[src/rtl/fetch_pkg.sv]
`default_nettype none
// ============================================================================
//  Module      : fetch_pkg
//  Description : Shared types for the instruction fetch unit: address and
//                instruction words, the delivered fetch packet and FSM states.
//  Revision    : 1.0 - initial release
// ============================================================================
`ifndef N
`define N 2
`endif

package fetch_pkg;

  localparam int ADDR_W     = 32;
  localparam int INST_W     = 32;
  localparam int INST_BYTES = 4;

  typedef logic [ADDR_W-1:0] addr_t;
  typedef logic [INST_W-1:0] inst_t;

  typedef struct packed {
    inst_t inst;
    addr_t pc;
  } fetch_packet_t;

  typedef enum logic [1:0] {
    S_REQ   = 2'd0,
    S_WAIT  = 2'd1,
    S_DRAIN = 2'd2
  } fetch_state_e;

endpackage
`default_nettype wire

[src/rtl/fetch_buffer.sv]
`default_nettype none
// ============================================================================
//  Module      : fetch_buffer
//  Description : Circular FIFO of fetch packets accepting up to WIDTH entries
//                and delivering up to WIDTH oldest entries per cycle.
//  Revision    : 1.0 - initial release
// ============================================================================
module fetch_buffer
  import fetch_pkg::*;
#(
  parameter  int WIDTH = `N,
  parameter  int DEPTH = 8,
  localparam int CW    = $clog2(WIDTH + 1),
  localparam int PW    = $clog2(DEPTH),
  localparam int NW    = $clog2(DEPTH + 1)
) (
  input  logic                      clk_i,
  input  logic                      rst_i,
  input  logic                      flush_i,
  input  logic [CW-1:0]             enq_cnt_i,
  input  fetch_packet_t [WIDTH-1:0] enq_data_i,
  input  logic [CW-1:0]             spots_i,
  output fetch_packet_t [WIDTH-1:0] deq_data_o,
  output logic [CW-1:0]             deq_cnt_o,
  output logic [NW-1:0]             count_o
);

  fetch_packet_t mem_q [DEPTH];
  logic [PW-1:0] rd_ptr_q;
  logic [PW-1:0] wr_ptr_q;
  logic [NW-1:0] count_q;

  // Delivery width is the smallest of occupancy, downstream room and WIDTH;
  // a flush cycle delivers nothing.
  always_comb begin : deq_calc
    int n;
    n = int'(spots_i);
    if (n > WIDTH) n = WIDTH;
    if (n > int'(count_q)) n = int'(count_q);
    if (flush_i) n = 0;
    deq_cnt_o = CW'(n);
    for (int i = 0; i < WIDTH; i++) begin
      deq_data_o[i] = (i < n) ? mem_q[rd_ptr_q + PW'(i)] : '0;
    end
  end

  // Storage writes; pointer arithmetic wraps naturally since DEPTH is 2^PW.
  always_ff @(posedge clk_i) begin
    for (int i = 0; i < WIDTH; i++) begin
      if (i < int'(enq_cnt_i)) mem_q[wr_ptr_q + PW'(i)] <= enq_data_i[i];
    end
  end

  // Pointer and occupancy update by the net change of enqueue and dequeue.
  always_ff @(posedge clk_i or posedge rst_i) begin
    if (rst_i) begin
      rd_ptr_q <= '0;
      wr_ptr_q <= '0;
      count_q  <= '0;
    end else if (flush_i) begin
      rd_ptr_q <= '0;
      wr_ptr_q <= '0;
      count_q  <= '0;
    end else begin
      rd_ptr_q <= rd_ptr_q + PW'(deq_cnt_o);
      wr_ptr_q <= wr_ptr_q + PW'(enq_cnt_i);
      count_q  <= NW'(int'(count_q) + int'(enq_cnt_i) - int'(deq_cnt_o));
    end
  end

  assign count_o = count_q;

endmodule
`default_nettype wire

[src/rtl/fetch_unit.sv]
`default_nettype none
// ============================================================================
//  Module      : fetch_unit
//  Description : Instruction fetch: issues one memory request at a time,
//                trims responses at the first predicted-taken slot, follows
//                predictions and mispredict redirects, and buffers packets.
//  Revision    : 1.0 - initial release
// ============================================================================
module fetch_unit
  import fetch_pkg::*;
#(
  parameter  int    FETCH_WIDTH = `N,
  parameter  int    BUF_DEPTH   = 8,
  parameter  addr_t RESET_PC    = '0,
  localparam int    CNT_W       = $clog2(FETCH_WIDTH + 1)
) (
  input  logic                            clock_i,
  input  logic                            reset_i,
  output logic                            imem_req_o,
  output addr_t                           imem_addr_o,
  input  logic                            imem_gnt_i,
  input  logic                            imem_rvalid_i,
  input  inst_t         [FETCH_WIDTH-1:0] imem_rdata_i,
  input  logic          [FETCH_WIDTH-1:0] pred_taken_i,
  input  addr_t                           pred_target_i,
  input  logic                            mispredict_i,
  input  addr_t                           recovery_pc_i,
  input  logic          [CNT_W-1:0]       inst_buffer_spots_i,
  output fetch_packet_t [FETCH_WIDTH-1:0] inst_buffer_inputs_o,
  output logic          [CNT_W-1:0]       instructions_valid_o
);

  localparam int OCC_W = $clog2(BUF_DEPTH + 1);

  fetch_state_e                    state_q, state_d;
  addr_t                           pc_q, pc_d;
  logic          [CNT_W-1:0]       keep_cnt;
  logic                            taken_any;
  logic          [CNT_W-1:0]       enq_cnt;
  fetch_packet_t [FETCH_WIDTH-1:0] enq_data;
  logic          [OCC_W-1:0]       occ;

  // Slots up to and including the lowest predicted-taken one survive.
  always_comb begin : keep_calc
    int n;
    n         = FETCH_WIDTH;
    taken_any = 1'b0;
    for (int i = FETCH_WIDTH - 1; i >= 0; i--) begin
      if (pred_taken_i[i]) begin
        n         = i + 1;
        taken_any = 1'b1;
      end
    end
    keep_cnt = CNT_W'(n);
  end

  // Each packet carries its instruction and the PC of its slot.
  always_comb begin
    for (int i = 0; i < FETCH_WIDTH; i++) begin
      enq_data[i].inst = imem_rdata_i[i];
      enq_data[i].pc   = pc_q + addr_t'(INST_BYTES * i);
    end
  end

  // Only issue when a full-width response is guaranteed to fit.
  assign imem_req_o  = (state_q == S_REQ) && (int'(occ) <= BUF_DEPTH - FETCH_WIDTH)
                       && !mispredict_i && !reset_i;
  assign imem_addr_o = pc_q;

  // Next state, next PC and enqueue count; mispredict overrides everything.
  always_comb begin
    state_d = state_q;
    pc_d    = pc_q;
    enq_cnt = '0;
    if (mispredict_i) begin
      pc_d = recovery_pc_i;
      if (state_q == S_WAIT) state_d = imem_rvalid_i ? S_REQ : S_DRAIN;
    end else begin
      case (state_q)
        S_REQ: begin
          if (imem_req_o && imem_gnt_i) state_d = S_WAIT;
        end
        S_WAIT: begin
          if (imem_rvalid_i) begin
            enq_cnt = keep_cnt;
            pc_d    = taken_any ? pred_target_i
                                : pc_q + addr_t'(INST_BYTES * FETCH_WIDTH);
            state_d = S_REQ;
          end
        end
        S_DRAIN: begin
          if (imem_rvalid_i) state_d = S_REQ;
        end
        default: state_d = S_REQ;
      endcase
    end
  end

  // State and PC registers.
  always_ff @(posedge clock_i or posedge reset_i) begin
    if (reset_i) begin
      state_q <= S_REQ;
      pc_q    <= RESET_PC;
    end else begin
      state_q <= state_d;
      pc_q    <= pc_d;
    end
  end

  fetch_buffer #(
    .WIDTH (FETCH_WIDTH),
    .DEPTH (BUF_DEPTH)
  ) u_buf (
    .clk_i      (clock_i),
    .rst_i      (reset_i),
    .flush_i    (mispredict_i),
    .enq_cnt_i  (enq_cnt),
    .enq_data_i (enq_data),
    .spots_i    (inst_buffer_spots_i),
    .deq_data_o (inst_buffer_inputs_o),
    .deq_cnt_o  (instructions_valid_o),
    .count_o    (occ)
  );

endmodule
`default_nettype wire

[config.mk]
export PLATFORM = ihp-sg13g2
export DESIGN_NAME = fetch_unit
export DESIGN_NICKNAME = d
export VERILOG_FILES = /design/src/rtl/fetch_pkg.sv /design/src/rtl/fetch_buffer.sv /design/src/rtl/fetch_unit.sv
export SDC_FILE = /design/constraint.sdc
export NUM_CORES = 1
export LEC_CHECK = 0
export BUFFER_PORTS_ARGS = -buffer_cell sg13g2_buf_2
export CAP_MARGIN = 20
export CORE_MARGIN = 18
export CORE_UTILIZATION = 61
export DETAILED_ROUTE_END_ITERATION = 7
export PLACE_DENSITY = 0.79
export SKIP_CTS_REPAIR_TIMING = 1
export SLEW_MARGIN = 10
export SYNTH_ARGS = -nofsm -noshare
export SYNTH_HDL_FRONTEND = slang
export SYNTH_HIERARCHICAL = 1
export SYNTH_SLANG_ARGS = --single-unit
export TNS_END_PERCENT = 50
[constraint.sdc]
create_clock -name clock_i -period 2.3 [get_ports clock_i]
set_input_delay 0.115 -clock clock_i [delete_from_list [all_inputs] [get_ports clock_i]]
set_output_delay 0.115 -clock clock_i [all_outputs]
set_load 0.02 [all_outputs]
[ihp-sg13g2_excerpts/config.mk]
# From ihp-sg13g2/config.mk (excerpt)
# A value set with ?= is a default, which the design's own settings replace.
export DONT_USE_CELLS += \
sg13g2_lgcp_1 \
sg13g2_sighold \
sg13g2_slgcp_1 \
sg13g2_dfrbp_2
export IO_PLACER_V ?= Metal2
export IO_PLACER_H ?= Metal3
export CORE_MARGIN ?= 17.5
export PLACE_DENSITY ?= 0.65
export MIN_ROUTING_LAYER    ?= Metal2
export MAX_ROUTING_LAYER    ?= Metal5
[ihp-sg13g2_excerpts/tech.lef]
# From ihp-sg13g2/lef/sg13g2_tech.lef (excerpt)
LAYER Metal1
  TYPE ROUTING ;
  DIRECTION HORIZONTAL ;
  PITCH 0.42 ;
  WIDTH 0.16 ;
END Metal1
LAYER Metal2
  TYPE ROUTING ;
  DIRECTION VERTICAL ;
  PITCH 0.48 ;
  WIDTH 0.20 ;
END Metal2
LAYER Metal3
  TYPE ROUTING ;
  DIRECTION HORIZONTAL ;
  PITCH 0.42 ;
  WIDTH 0.20 ;
END Metal3
LAYER Metal4
  TYPE ROUTING ;
  DIRECTION VERTICAL ;
  PITCH 0.48 ;
  WIDTH 0.20 ;
END Metal4
LAYER Metal5
  TYPE ROUTING ;
  DIRECTION HORIZONTAL ;
  PITCH 0.42 ;
  WIDTH 0.20 ;
END Metal5
# From ihp-sg13g2/lef/sg13g2_stdcell.lef (excerpt)
SITE CoreSite
  CLASS CORE ;
  SIZE 0.48 BY 3.78 ;
END CoreSite
[ihp-sg13g2_excerpts/setRC.tcl]
# From ihp-sg13g2/setRC.tcl (excerpt)
# Resistance in kohm and capacitance in pF, per um of wire. Final timing uses extracted values instead.
set_layer_rc -layer Metal2 -resistance 2.53519E-03 -capacitance 1.69121E-04
set_layer_rc -layer Metal3 -resistance 1.54329E-03 -capacitance 1.82832E-04
set_layer_rc -layer Metal4 -resistance 6.31424E-04 -capacitance 1.66454E-04
set_layer_rc -layer Metal5 -resistance 6.84051E-04 -capacitance 8.57431E-05
set_wire_rc -signal -resistance 2.07259E-03 -capacitance 1.73072E-04
set_wire_rc -clock -resistance 2.48603E-03 -capacitance 1.44812E-04
[ihp-sg13g2_excerpts/cells.lib]
/* An excerpt, not the whole library; the values are those that the flow read. It holds, for a
   selection of cell families, the type with the most total area after synthesis of run 1. It also
   covers part of the worst setup path after layout of run 1. Delay tables are given for some arcs
   of that path, cut to the rows and columns near its slews and loads. Of an arc's conditions, only
   those that set its delay on the path are kept. Further tables are examples, with their first few
   index points only. Other cells, attributes and tables are omitted. */
/* ihp-sg13g2/lib/sg13g2_stdcell_typ_1p20V_25C.lib */
library (sg13g2_stdcell_typ_1p20V_25C) {
  delay_model : table_lookup;
  capacitive_load_unit (1,pf);
  leakage_power_unit : "1pW";
  time_unit : "1ns";
  voltage_unit : "1V";
  nom_temperature : 25;
  nom_voltage : 1.2;
  operating_conditions (sg13g2_stdcell_typ_1p20V_25C) {
    process : 1;
    temperature : 25;
    voltage : 1.2;
  }
  power_lut_template (POWER_7x7ds1) {
    variable_1 : input_transition_time;
    variable_2 : total_output_net_capacitance;
  }
  lu_table_template (TIMING_DELAY_7x7ds1) {
    variable_1 : input_net_transition;
    variable_2 : total_output_net_capacitance;
  }
  power_lut_template (passive_POWER_7x1ds1) {
    variable_1 : input_transition_time;
  }
  cell (sg13g2_a21oi_1) {
    area : 9.072;
    cell_leakage_power : 114.477;
    pin (Y) {
      direction : "output";
      function : "!((A1*A2)+B1)";
      max_capacitance : 0.3;
      timing () {
        related_pin : "B1";
        timing_sense : negative_unate;
        timing_type : combinational;
        when : "(A1 * !A2)";
        cell_rise (TIMING_DELAY_7x7ds1) {
          index_1 ("0.0186, 0.0966");
          index_2 ("0.001, 0.0234");
          values ( \
            "0.0442518, 0.177882", \
            "0.0714742, 0.213119" \
          );
        }
      }
      internal_power () {
        related_pin : "B1";
        rise_power (POWER_7x7ds1) {
          index_1 ("0.0186, 0.0966, 0.174");
          index_2 ("0.001, 0.0234, 0.039");
          values ( \
            "0.00220478, 0.00264468, 0.0026041", \
            "0.00214634, 0.00240001, 0.00244723", \
            "0.00229774, 0.00232475, 0.00238325" \
          );
        }
      }
    }
    pin (A1) {
      direction : "input";
      capacitance : 0.00301392;
    }
    pin (A2) {
      direction : "input";
      capacitance : 0.00304949;
    }
    pin (B1) {
      direction : "input";
      capacitance : 0.00287829;
    }
  }
  cell (sg13g2_and2_1) {
    area : 9.072;
    pin (X) {
      direction : "output";
      function : "(A*B)";
      max_capacitance : 0.3;
      timing () {
        related_pin : "B";
        timing_sense : positive_unate;
        timing_type : combinational;
        cell_rise (TIMING_DELAY_7x7ds1) {
          index_1 ("0.0186, 0.0966, 0.174");
          index_2 ("0.039, 0.0648, 0.108");
          values ( \
            "0.183297, 0.254913, 0.374553", \
            "0.21506, 0.286705, 0.406499", \
            "0.237393, 0.309169, 0.428788" \
          );
        }
      }
    }
    pin (A) {
      direction : "input";
      capacitance : 0.00254256;
    }
    pin (B) {
      direction : "input";
      capacitance : 0.00253612;
    }
  }
  cell (sg13g2_buf_8) {
    area : 23.5872;
    pin (X) {
      direction : "output";
      function : "A";
      max_capacitance : 2.4;
      timing () {
        related_pin : "A";
        timing_sense : positive_unate;
        timing_type : combinational;
        cell_rise (TIMING_DELAY_7x7ds1) {
          index_1 ("0.0966, 0.174, 0.3294, 0.6408");
          index_2 ("0.001, 0.1872");
          values ( \
            "0.0936785, 0.167695", \
            "0.118276, 0.194256", \
            "0.153844, 0.234287", \
            "0.202884, 0.292883" \
          );
        }
      }
    }
    pin (A) {
      direction : "input";
      capacitance : 0.00856578;
    }
  }
  cell (sg13g2_dfrbpq_1) {
    area : 48.9888;
    cell_leakage_power : 510.516;
    pin (Q) {
      direction : "output";
      function : "IQ";
      max_capacitance : 0.3;
      timing () {
        related_pin : "CLK";
        timing_sense : non_unate;
        timing_type : rising_edge;
        cell_rise (TIMING_DELAY_7x7ds1) {
          index_1 ("0.0186, 0.0966, 0.174");
          index_2 ("0.001, 0.0234, 0.039");
          values ( \
            "0.156312, 0.221556, 0.264872", \
            "0.193883, 0.259702, 0.303134", \
            "0.219552, 0.28525, 0.328671" \
          );
        }
      }
    }
    pin (CLK) {
      direction : "input";
      capacitance : 0.00276968;
      internal_power () {
        rise_power (passive_POWER_7x1ds1) {
          index_1 ("0.0186, 0.0966");
          values ( \
            "0.0110468, 0.0106605" \
          );
        }
      }
    }
    pin (D) {
      direction : "input";
      capacitance : 0.00141962;
    }
    pin (RESET_B) {
      direction : "input";
      capacitance : 0.00508666;
    }
    ff (IQ,IQN) {
      clear : "RESET_B'";
      clocked_on : "CLK";
      next_state : "D";
    }
  }
  cell (sg13g2_mux4_1) {
    area : 38.1024;
    cell_leakage_power : 464.975;
    pin (X) {
      direction : "output";
      function : "(A0*(!S0*!S1))+(A1*(S0*!S1))+(A2*(!S0*S1))+(A3*(S0*S1))";
      max_capacitance : 0.3;
    }
    pin (A0) {
      direction : "input";
      capacitance : 0.0027824;
    }
    pin (A1) {
      direction : "input";
      capacitance : 0.00275974;
    }
    pin (A2) {
      direction : "input";
      capacitance : 0.00278105;
    }
    pin (A3) {
      direction : "input";
      capacitance : 0.00284281;
    }
    pin (S0) {
      direction : "input";
      capacitance : 0.00824878;
    }
    pin (S1) {
      direction : "input";
      capacitance : 0.00501805;
    }
  }
  cell (sg13g2_nand3b_1) {
    area : 12.7008;
    pin (Y) {
      direction : "output";
      function : "!(!A_N*B*C)";
      max_capacitance : 0.3;
      timing () {
        related_pin : "B";
        timing_sense : negative_unate;
        timing_type : combinational;
        cell_fall (TIMING_DELAY_7x7ds1) {
          index_1 ("0.0966, 0.174");
          index_2 ("0.001, 0.0234");
          values ( \
            "0.0810279, 0.225939", \
            "0.0980159, 0.25704" \
          );
        }
      }
    }
    pin (A_N) {
      direction : "input";
      capacitance : 0.00222256;
    }
    pin (B) {
      direction : "input";
      capacitance : 0.00297309;
    }
    pin (C) {
      direction : "input";
      capacitance : 0.00298984;
    }
  }
  cell (sg13g2_nor2_1) {
    area : 7.2576;
    pin (Y) {
      direction : "output";
      function : "!(A+B)";
      max_capacitance : 0.3;
      timing () {
        related_pin : "B";
        timing_sense : negative_unate;
        timing_type : combinational;
        cell_rise (TIMING_DELAY_7x7ds1) {
          index_1 ("0.0186, 0.0966, 0.174");
          index_2 ("0.001, 0.0234");
          values ( \
            "0.0354437, 0.167884", \
            "0.0583183, 0.203188", \
            "0.0706742, 0.236449" \
          );
        }
      }
    }
    pin (A) {
      direction : "input";
      capacitance : 0.00304068;
    }
    pin (B) {
      direction : "input";
      capacitance : 0.00291906;
    }
  }
  cell (sg13g2_nor2b_1) {
    area : 9.072;
    cell_leakage_power : 130.258;
    pin (Y) {
      direction : "output";
      function : "!(A+!B_N)";
      max_capacitance : 0.3;
    }
    pin (A) {
      direction : "input";
      capacitance : 0.00292348;
    }
    pin (B_N) {
      direction : "input";
      capacitance : 0.00226593;
    }
  }
}
# ---- Yosys cells after proc, flatten, opt, wreduce, memory -nomap -nowiden
# Memories as Yosys holds them, arrays and structs flattened.
# Index checks and enable logic that the tools add are counted.
dict set report word_totals {
  mem_count 1
  output_inout_bits 163
  ramBits 512
  reg_bits 44
  input_bits 137
}
# memory words word_bits read_ports rd_clocked_by_memory_dff wr line_no
set mem_list {}
lappend mem_list {u_buf.mem_q 8 64 2 0 2 fetch_buffer.sv:28} ;# fetch_packet_t mem_q [DEPTH];
dict set report classes {
  eq_ne 5
  mux 28
  order_cmp 7
  n_addsub 8
  n_reduce_logical 12
}
# cell count
set ops {}
lappend ops {{32-bit 2-to-1 mux} 4}
lappend ops {{64-bit 2-to-1 mux} 2}
lappend ops {{32-bit by 3-bit adder with 32-bit output (second input constant)} 1}
lappend ops {{32-bit by 4-bit adder with 32-bit output (second input constant)} 1}
lappend ops {{2-bit 2-to-1 mux} 10}
lappend ops {{4-bit 2-to-1 mux} 3}
lappend ops {{1-bit by 4-bit less-than comparator with 1-bit output (first input constant)} 2}
lappend ops {{3-bit by 1-bit adder with 3-bit output (second input constant)} 2}
lappend ops {{3-bit by 2-bit adder with 3-bit output} 2}
lappend ops {{1-bit 2-to-1 mux} 6}
lappend ops {{3-bit 2-to-1 mux} 2}
lappend ops {{4-bit by 2-bit adder with 4-bit output} 1}
lappend ops {{2-bit by 4-bit > comparator with 1-bit output} 1}
lappend ops {{4-bit by 3-bit <= comparator with 1-bit output (second input constant)} 1}
lappend ops {{1-bit logical AND} 4}
lappend ops {{1-bit by 2-bit less-than comparator with 1-bit output (first input constant)} 2}
lappend ops {{2-bit one-hot mux with 2 select lines} 1}
lappend ops {{2-bit nonzero test} 2}
lappend ops {{4-bit by 3-bit subtractor with 4-bit output} 1}
lappend ops {{3-bit by 1-bit != test with 1-bit output (second input constant)} 1}
lappend ops {{3-bit by 2-bit != test with 1-bit output (second input constant)} 1}
lappend ops {{3-bit AND reduction} 1}
lappend ops {{2-bit by 1-bit equality test with 1-bit output (second input constant)} 1}
lappend ops {{2-bit equality test (second input constant)} 1}
lappend ops {{other kinds (6)} 7}

# ---- Depth between registers and ports, before layout
# Gate-level depths: netlist of run 1.
dict set report depth {
  ltp_word 8
  mapped_depth 15
  ltp_nobuf 10
}

# ---- Hierarchy
# The synthesis of run 1 kept the hierarchy.
# mod seq_area_each_um2 cells_each area_each_um2 n_inst
set by_module_without_submodules {}
lappend by_module_without_submodules {fetch_buffer 25572.2 4145 61428.1 1}
lappend by_module_without_submodules {fetch_unit 1665.6 458 5820.4 1}

# ---- Worst setup path after synthesis of run 1
# OpenSTA, ideal clock, no wires.
dict set report synth_timing {
  path_kind {input to register}
  from {input port mispredict_i}
  to {register u_buf.count_q[3], in the netlist u_buf/count_o[3]}
  t_required_ps 2182
  path_buffers 6
  setup_ps 118
  path_slack_ps 577
  arrival_time_ps 1605
  stages 14
  path_cell_list {buf_2 -> buf_1 -> buf_1 -> buf_1 -> nor3_1 -> buf_2 -> buf_8 -> nor2b_1 -> a21oi_1 -> o21ai_1 -> o21ai_1 -> o21ai_1 -> mux2_2 -> mux2_1}
}
dict set report synth_via {
  elab_chain_len 4
  elab_cells_between_ends 5
  cone_classes {2 x add/sub; 3 x mux}
}
# item line_no
set synth_rtl {}
lappend synth_rtl {{start: declaration} fetch_unit.sv:26} ;# input logic mispredict_i,
lappend synth_rtl {{2-bit 2-to-1 mux} fetch_unit.sv:75} ;# if (mispredict_i) begin
lappend synth_rtl {{net enq_cnt[1]} fetch_unit.sv:39} ;# logic [CNT_W-1:0] enq_cnt;
lappend synth_rtl {{4-bit by 2-bit adder with 4-bit output} fetch_buffer.sv:67} ;# count_q <= NW'(int'(count_q) + int'(enq_cnt_i) - int'(deq_cnt_o));
lappend synth_rtl {{4-bit by 3-bit subtractor with 4-bit output} fetch_buffer.sv:67}
lappend synth_rtl {{4-bit 2-to-1 mux} fetch_buffer.sv:60} ;# end else if (flush_i) begin
lappend synth_rtl {{end signal: assignment} fetch_buffer.sv:67}
lappend synth_rtl {{end: declaration} fetch_buffer.sv:31} ;# logic [NW-1:0] count_q;
# The timed path passes the listed nets, and every way through them passes these cells.
# A chain may end at the register's enable or synchronous reset.

# ---- The excerpt's cells in the synthesized netlist of run 1
# cell_type count total_area_um2
set synth_cells_by_type {}
lappend synth_cells_by_type {dfrbpq_1 556 27237.8}
lappend synth_cells_by_type {a21oi_1 1093 9915.7}
lappend synth_cells_by_type {nor2b_1 626 5679.1}
lappend synth_cells_by_type {mux4_1 144 5486.7}
lappend synth_cells_by_type {nor2_1 488 3541.7}
lappend synth_cells_by_type {and2_1 133 1206.6}
lappend synth_cells_by_type {buf_8 12 283.0}
lappend synth_cells_by_type {nand3b_1 2 25.4}
lappend synth_cells_by_type {{other types (33)} 1549 13872.4}
lappend synth_cells_by_type {total 4603 67248.4}

# ---- Slew, load and delay along the final worst setup path of run 1
# With extracted wires. A load is pins plus wire; the timer also models wire resistance, so a delay can differ from the table's value at that load.
dict set report layout_path_start {
  path_kind {register to register}
  launch_clk_at_ns 0.3365
}
# cell_type arc edge_in_out input_wire_delay_ns input_transition_ns fanout load_pF cell_delay_ns
set layout_arcs {}
lappend layout_arcs {dfrbpq_1 {CLK -> Q} {rise -> rise} 0.0000 0.0239 6 0.0248 0.2279}
lappend layout_arcs {nand3b_1 {B -> Y} {rise -> fall} 0.0001 0.1064 2 0.0065 0.1191}
lappend layout_arcs {buf_1 {A -> X} {fall -> fall} 0.0000 0.0850 8 0.0346 0.1616}
lappend layout_arcs {nor2_1 {B -> Y} {fall -> rise} 0.0003 0.1127 2 0.0108 0.1263}
lappend layout_arcs {and2_1 {B -> X} {rise -> rise} 0.0001 0.1161 4 0.0394 0.2207}
lappend layout_arcs {nor2_1 {B -> Y} {rise -> fall} 0.0021 0.1667 4 0.0227 0.1476}
lappend layout_arcs {nor2_1 {B -> Y} {fall -> rise} 0.0002 0.1110 1 0.0042 0.0818}
lappend layout_arcs {a21oi_1 {B1 -> Y} {rise -> fall} 0.0000 0.0681 1 0.0038 0.0444}
lappend layout_arcs {nor2_1 {B -> Y} {fall -> rise} 0.0000 0.0573 2 0.0226 0.1803}
lappend layout_arcs {buf_8 {A -> X} {rise -> rise} 0.0001 0.2004 8 0.0719 0.1531}
lappend layout_arcs {buf_2 {A -> X} {rise -> rise} 0.0008 0.0534 8 0.0666 0.1685}
lappend layout_arcs {buf_1 {A -> X} {rise -> rise} 0.0038 0.1423 8 0.0411 0.2109}
lappend layout_arcs {nor2_1 {B -> Y} {rise -> fall} 0.0006 0.1730 1 0.0090 0.0898}
lappend layout_arcs {a21oi_1 {B1 -> Y} {fall -> rise} 0.0002 0.0622 1 0.0066 0.0936}
dict set report layout_capture {
  arrival_time_ns 2.3705
  t_required_ns 2.5044
  path_slack_ns 0.1338
}

==> impl_metrics.toml, run 1 <==
[clock_tree]
cts_tree = "built"
htree_num_levels = 4
path_clk_slew_ps = 20
cts.sinks = 556
cts-root-buf = "buf_16"
cts_buffer_depth = 3
numCtsBuffers = 87
clk_latency_ps = 340

[die]
core_area_sq_mm = 0.109
die_h_microns = 368
initial_core_util_pct = 61.7
ios = 300
dieArea_sq_mm = 0.135
die_w_microns = 368
tap_cells = 0
rows = 87

[critical_path]
startpoint_type = "flop"
crit_start = "state_q[0]"
reg2reg_slack_ps = 130
worstSetupPathType = "reg2reg"
reg2reg_from = "state_q[0]"
critPathCaptureType = "flop"
cp.required_ps = 2500
cp_max_fo = 8
critPathArrivalTime_ps = 2370

[routing]
wire_per_inst_microns = 27.2
route.metal3.wl_mm = 69.2
antenna_left = 0
vias = 34900
drt_iter0_markers = 2413
first_pass_iters = 7
drt-metal2-wl_mm = 77.4
vias_per_cell = 6.09
dr_wl_metal4_mm = 8.98
drt_wl_total_mm = 156
drcViolationCount = 0

[sta]
min_period_ps = 2170
drv_fanout = 1
fin_ws_ps = 134
max_freq_mhz = 462
hold_viol = 0
clock_skew_ps = 9.74
period_share_pct = 94.2
final-max-slew-violation-count = 0
max-slew-margin-rel_pct = 79.4
worst_pin_slew_ps = 518
setup_viol = 0

[power]
leakage_nw = 2320
p_sw_share_pct = 25.1
power.density_mw_per_mm2 = 425
peakVddDrop_uv = 16500
internal_power_mw = 25.5
power_switching_mw = 8.52
pwr-share-comb_pct = 27.2
total_power_mw = 34.0
p_clk_share_pct = 27.1
pwr-share-seq_pct = 45.7

[logic_synthesis]
synth.distinct_cells = 41
yosys.cell_count.top_type = "a21oi_1"
netlist_instances = 4603
ys_seq_elements = 556
synthTopCellsByCount = "a21oi_1, nor2b_1, dfrbpq_1"
synth_area_leaders = "dfrbpq_1, a21oi_1, nor2b_1"
netlist_area_sq_mm = 0.0672
synthFlopType = "dfrbpq_1"
syn_avg_cell_area_sq_um = 14.6
seq_area_frac_synth_pct = 40.5
yosysTopAreaCell = "dfrbpq_1"
synth_top_cell_area_share_pct = 40.5
synth_warnings = 4

[min_path]
min_from = "imem_rdata_i[45]"
hp-class = "in2reg"

[placed_design]
place.port_buffers = 299
place_area_sq_mm = 0.0742
gp_congestion = 0.547
dp_worst_setup_slack_ps = 79.3
hpwl_mm = 119

[final_layout]
n_antenna_cell = 0
final_nets = 5858
postLayoutCoreUtil_pct = 73.3
postLayoutCellArea_sq_mm = 0.0799
drive_gt1_share_pct = 8.81
syn2layout_area_growth_pct = 18.9

[outcome]
status = "finished with violations"
violations = "fanout limit"

[global_routing]
grt_pass1_wl_mm = 235
grt.total_usage_pct = 14.4
antenna_found_initial = 0
grt_max_degree = 17
grt_pass1_vias = 33200
grt-ovfl-total = 0

[job]
drv_cap = 0
-- power groups by stage --
stage	combinational (mW)	sequential, mW	clock (mW)
2_1_floorplan	7.04	15.2	0
3_3_place_gp	8.82	15.6	0
3_5_place_dp	9.01	15.6	0
4_1_cts	9.08	15.5	9.21
5_1_grt	10.0	15.6	9.57
6_report	9.26	15.5	9.20
-- final cells by class --
cell class | count | area [sq um]
Multi-Input combinational cell | 3449 | 34700
Fill cell | 4998 | 29100
Sequential cell | 556 | 27200
Timing Repair Buffer | 1092 | 9710
Clock buffer | 97 | 4400
Tie cell | 512 | 3720
Inverter | 23 | 127
Clock inverter | 1 | 10.9
-- through the flow --
stage	hold WS, ps	setup TNS [ps]	std cells
finish	47.0	0	5730
global route	0.743	-5.03	5730
CTS	-118	0	5650
detailed placement	284	0	5552
global placement	279	0	5550
floorplan	196	0	5114
-- registers in the layout (all words and copies together), names as in the netlist --
register / cells
imem_addr_o: 32
u_buf/mem_q: 512
u_buf/count_o: 4
state_q: 2
u_buf/wr_ptr_q: 3
u_buf/rd_ptr_q: 3
-- worst paths after layout --
kind,end,cells past startpoint
min,u_buf/mem_q[7][45],3
max reg2reg,u_buf/mem_q[6][36],13
min reg2reg,u_buf/mem_q[4][27],2
max,u_buf/mem_q[6][36],13
min in group asynchronous,u_buf/count_o[1],2
max in group asynchronous,imem_addr_o[21],4
-- cells in the final DEF (no fill, tap or decap), drive strengths merged --
master,Yosys,layout
or4,1,1
buf,574,1109
o21ai,369,369
nand3,28,28
mux2,7,7
mux4,144,144
and2,133,133
or3,4,4
a22oi,13,13
nor4,10,10
dlygate4sd3,0,80
a21oi,1094,1094
nand2b,139,139
nor3,34,34
nor2,489,489
and4,2,2
inv,23,24
dfrbpq,556,556
a21o,5,5
or2,9,9
a221oi,3,3
nor2b,626,626
nand2,262,262
xnor2,38,38
nand4,13,13
tiehi,1,512
nand3b,2,2
and3,9,9
xor2,15,15
-- critical path, cell delays in order, from the launching register on --
cell      delay [ps]
dfrbpq_1         230
nand3b_1         120
buf_1            160
nor2_1           130
and2_1           220
nor2_1           150
nor2_1            80
a21oi_1           40
nor2_1           180
buf_8            150
buf_2            170
buf_1            210
nor2_1            90
a21oi_1           90
-- kinds of logic (layout without fill, tap and decap cells) --
family / after synthesis / in the layout / share of synthesized area (%)
muxes: 151 / 151 / 8.35
xor gates and xnor gates: 53 / 53 / 1.14
AOI/OAI and AO/OA: 1484 / 1484 / 20.1
and+or+nand+nor: 1761 / 1761 / 22.0
DFF: 556 / 556 / 40.5
other: 1 / 512 / 0.0108
buffers and inverters: 597 / 1213 / 7.84
-- layer usage --
metal | part of all wire (%) | global-route usage [%]
Metal5 | 0.053 | 0
Metal2 | 50 | 34.8
Metal3 | 44 | 23.4
Metal4 | 5.8 | 0.446
No activity file was read; power rests on OpenSTA's default activity.
==> run 2, diff against run 1 <==
--- a/config.mk
+++ b/config.mk
@@ -7,10 +7,11 @@
 export LEC_CHECK = 0
 export BUFFER_PORTS_ARGS = -buffer_cell sg13g2_buf_2
 export CAP_MARGIN = 20
+export CORE_ASPECT_RATIO = 1.4
 export CORE_MARGIN = 18
-export CORE_UTILIZATION = 61
+export CORE_UTILIZATION = 25
 export DETAILED_ROUTE_END_ITERATION = 7
-export PLACE_DENSITY = 0.79
+export PLACE_DENSITY = 0.37
 export SKIP_CTS_REPAIR_TIMING = 1
 export SLEW_MARGIN = 10
 export SYNTH_ARGS = -nofsm -noshare
==> run 2 against run 1 <==
Against the previous run: global-route usage down 6.1 points; largest cell class unchanged; the run still ends with fanout limit unresolved; sequential share of layout area fell by 0.96 points; clock skew rose by 14 ps; highest routed layer unchanged; fmax about the same; hold slack gained 61 ps; final cell count increased by 2.0%; clock power increased by 3.7%; utilization fell by 43 points.
==> impl_metrics.toml, run 2 (synthesis gave the netlist of run 1 again) <==
[placed_design]
gp_congestion = 0.515
dp_cells = 5614
dp_worst_setup_slack_ps = -8.24
place.port_buffers = 299
hpwl_mm = 160

[critical_path]
reg2reg_slack_ps = 130
cpMaxStageDelayCell = "dlygate4sd3_1"
r2r_cells = 12
max_stage_delay_ps = 380
critPathArrivalTime_ps = 2420
cp_max_fo = 8
reg2reg_from = "state_q[0]"
cp.required_ps = 2560
reg2reg_to = "u_buf/mem_q[2][32]"
worstSetupPathType = "reg2reg"
crit_buf_inv = 6
cp_cell_sequence = "nand3b_1 -> nor3_1 -> buf_2 -> inv_2 -> nor2_1 -> buf_1 -> nand2_1 -> buf_8 -> buf_8 -> nor2_1 -> a21oi_1 -> dlygate4sd3_1"
startpoint_type = "flop"
critPathCaptureType = "flop"
critical-path-top-delay-family = "buffers and inverters"

[final_layout]
largest_reg_flops = 512
final_nets = 5974
final_common_cell = "a21oi_1"
fin_cells = 5847
layout_common_cells = "a21oi_1, nor2b_1, dfrbpq_1"
drive_gt1_share_pct = 11.2
top_register = "u_buf/mem_q"
syn2layout_area_growth_pct = 22.3

[power]
power.density_mw_per_mm2 = 426
leakage_nw = 12000
peakVddDrop_uv = 15400
p_clk_share_pct = 27.3
power_switching_mw = 9.21
pwr-share-comb_pct = 28.6
pwr-share-seq_pct = 44.1
internal_power_mw = 25.8
p_sw_share_pct = 26.3

[routing]
drt_wl_total_mm = 200
antenna_left = 0
first_pass_iters = 6
drcViolationCount = 0
drt_iter0_markers = 1500
vias_per_cell = 5.79
wire_per_inst_microns = 34.2
vias = 33800

[sta]
setup_viol = 0
min_period_ps = 2170
clock_skew_ps = 23.5
final-max-slew-violation-count = 0
hold_viol = 0
drv_fanout = 1
fin_ws_ps = 134
period_share_pct = 94.2
max-slew-margin-rel_pct = 76.9
max_freq_mhz = 462
rsz0062_at_grt = "yes"
worst_pin_slew_ps = 579
holdWs_ps = 108
tns_ps = 0

[min_path]
min_to = "imem_addr_o[7]"
min_path_cells = 4
hp-class = "in2reg"
min_from = "pred_target_i[7]"

[die]
ios = 300
die_h_microns = 650
dieArea_sq_mm = 0.308
core_area_sq_mm = 0.268
die_w_microns = 474
initial_core_util_pct = 25.1
rows = 162
tap_cells = 0

[global_routing]
grt_pass1_wl_mm = 283
grt.total_usage_pct = 8.25
grt-ovfl-total = 0
grt_max_degree = 17
antenna_found_initial = 5
grt_pass1_vias = 34000

[outcome]
status = "finished with violations"
violations = "fanout limit"

[clock_tree]
numCtsBuffers = 87
path_clk_slew_ps = 30
cts_tree = "built"
clk_latency_ps = 380
cts-root-buf = "buf_16"
cts_buffer_depth = 3
cts.sinks = 556
htree_num_levels = 4

[job]
drv_cap = 0
## run 2: cell count changes in the layout (fill, tap and decap cells not counted), moves of 2 or more
cell	before	now
buf_16	97	99
nor2_1	488	481
buf_4	10	40
buf_1	624	552
buf_8	21	54
dlygate4sd3_1	80	131
a21oi_1	1092	1089
nor2_2	1	8
dfrbpq_1	556	554
buf_2	357	429
dfrbpq_2	0	2
a21oi_2	2	5
## run 2: cell type report
cell class                 count  area (sq um)
antenna                        1          5.44
clock buffer                  97          4400
clock inverter                 1          10.9
fill                       18100        186000
inverter                      23           127
multi-input combinational   3449         34800
sequential                   556         27200
tie                          512          3720
timing repair buffer        1208         12000
## run 2: power by group through the flow
| stage | Clock [mW] | Combinational (mW) | Sequential (mW) |
|---|---|---|---|
| floorplan | 0 | 7.04 | 15.2 |
| global placement | 0 | 9.95 | 15.6 |
| detailed placement | 0 | 9.97 | 15.6 |
| CTS | 9.72 | 10.0 | 15.5 |
| global route | 10.1 | 11.1 | 15.6 |
| finish | 9.54 | 10.0 | 15.4 |
## run 2: how the worst max path moves through the flow
stage,from,to,slack (ps),cells after the start
2_1_floorplan,mispredict_i,u_buf/count_o[3],580,14
3_3_place_gp,state_q[0],u_buf/mem_q[0][7],120,10
3_5_place_dp,state_q[0],u_buf/mem_q[4][4],-8,12
4_1_cts,u_buf/rd_ptr_q[1],inst_buffer_inputs_o[18],-250,11
5_1_grt,u_buf/rd_ptr_q[1],inst_buffer_inputs_o[18],-40,11
6_report,state_q[0],u_buf/mem_q[2][32],130,12
## run 2: worst reg2reg max path, stage by stage, from the launching register on
cell           delay (ps)
dfrbpq_1              220
nand3b_1              190
nor3_1                140
buf_2                 220
inv_2                 120
nor2_1                 70
buf_1                 180
nand2_1               180
buf_8                 150
buf_8                 110
nor2_1                 70
a21oi_1                40
dlygate4sd3_1         380
## run 2: per-stage QoR
stage	power (mW)	utilization (%)	cell area, sq um
global route	36.8	30.7	82300
finish	35.0	30.7	82300
floorplan	22.3	-	71000
CTS	35.2	29.8	80000
detailed placement	25.5	28.2	75600
global placement	25.5	28.2	75500
## run 2: layer usage
layer | wire length [microns] | part of all wire [%] | track usage (%)
Metal3 | 87900 | 44 | 13.5
Metal2 | 110000 | 55 | 20.1
Metal4 | 1820 | 0.91 | 0
Metal5 | 5 | 0.0025 | 0
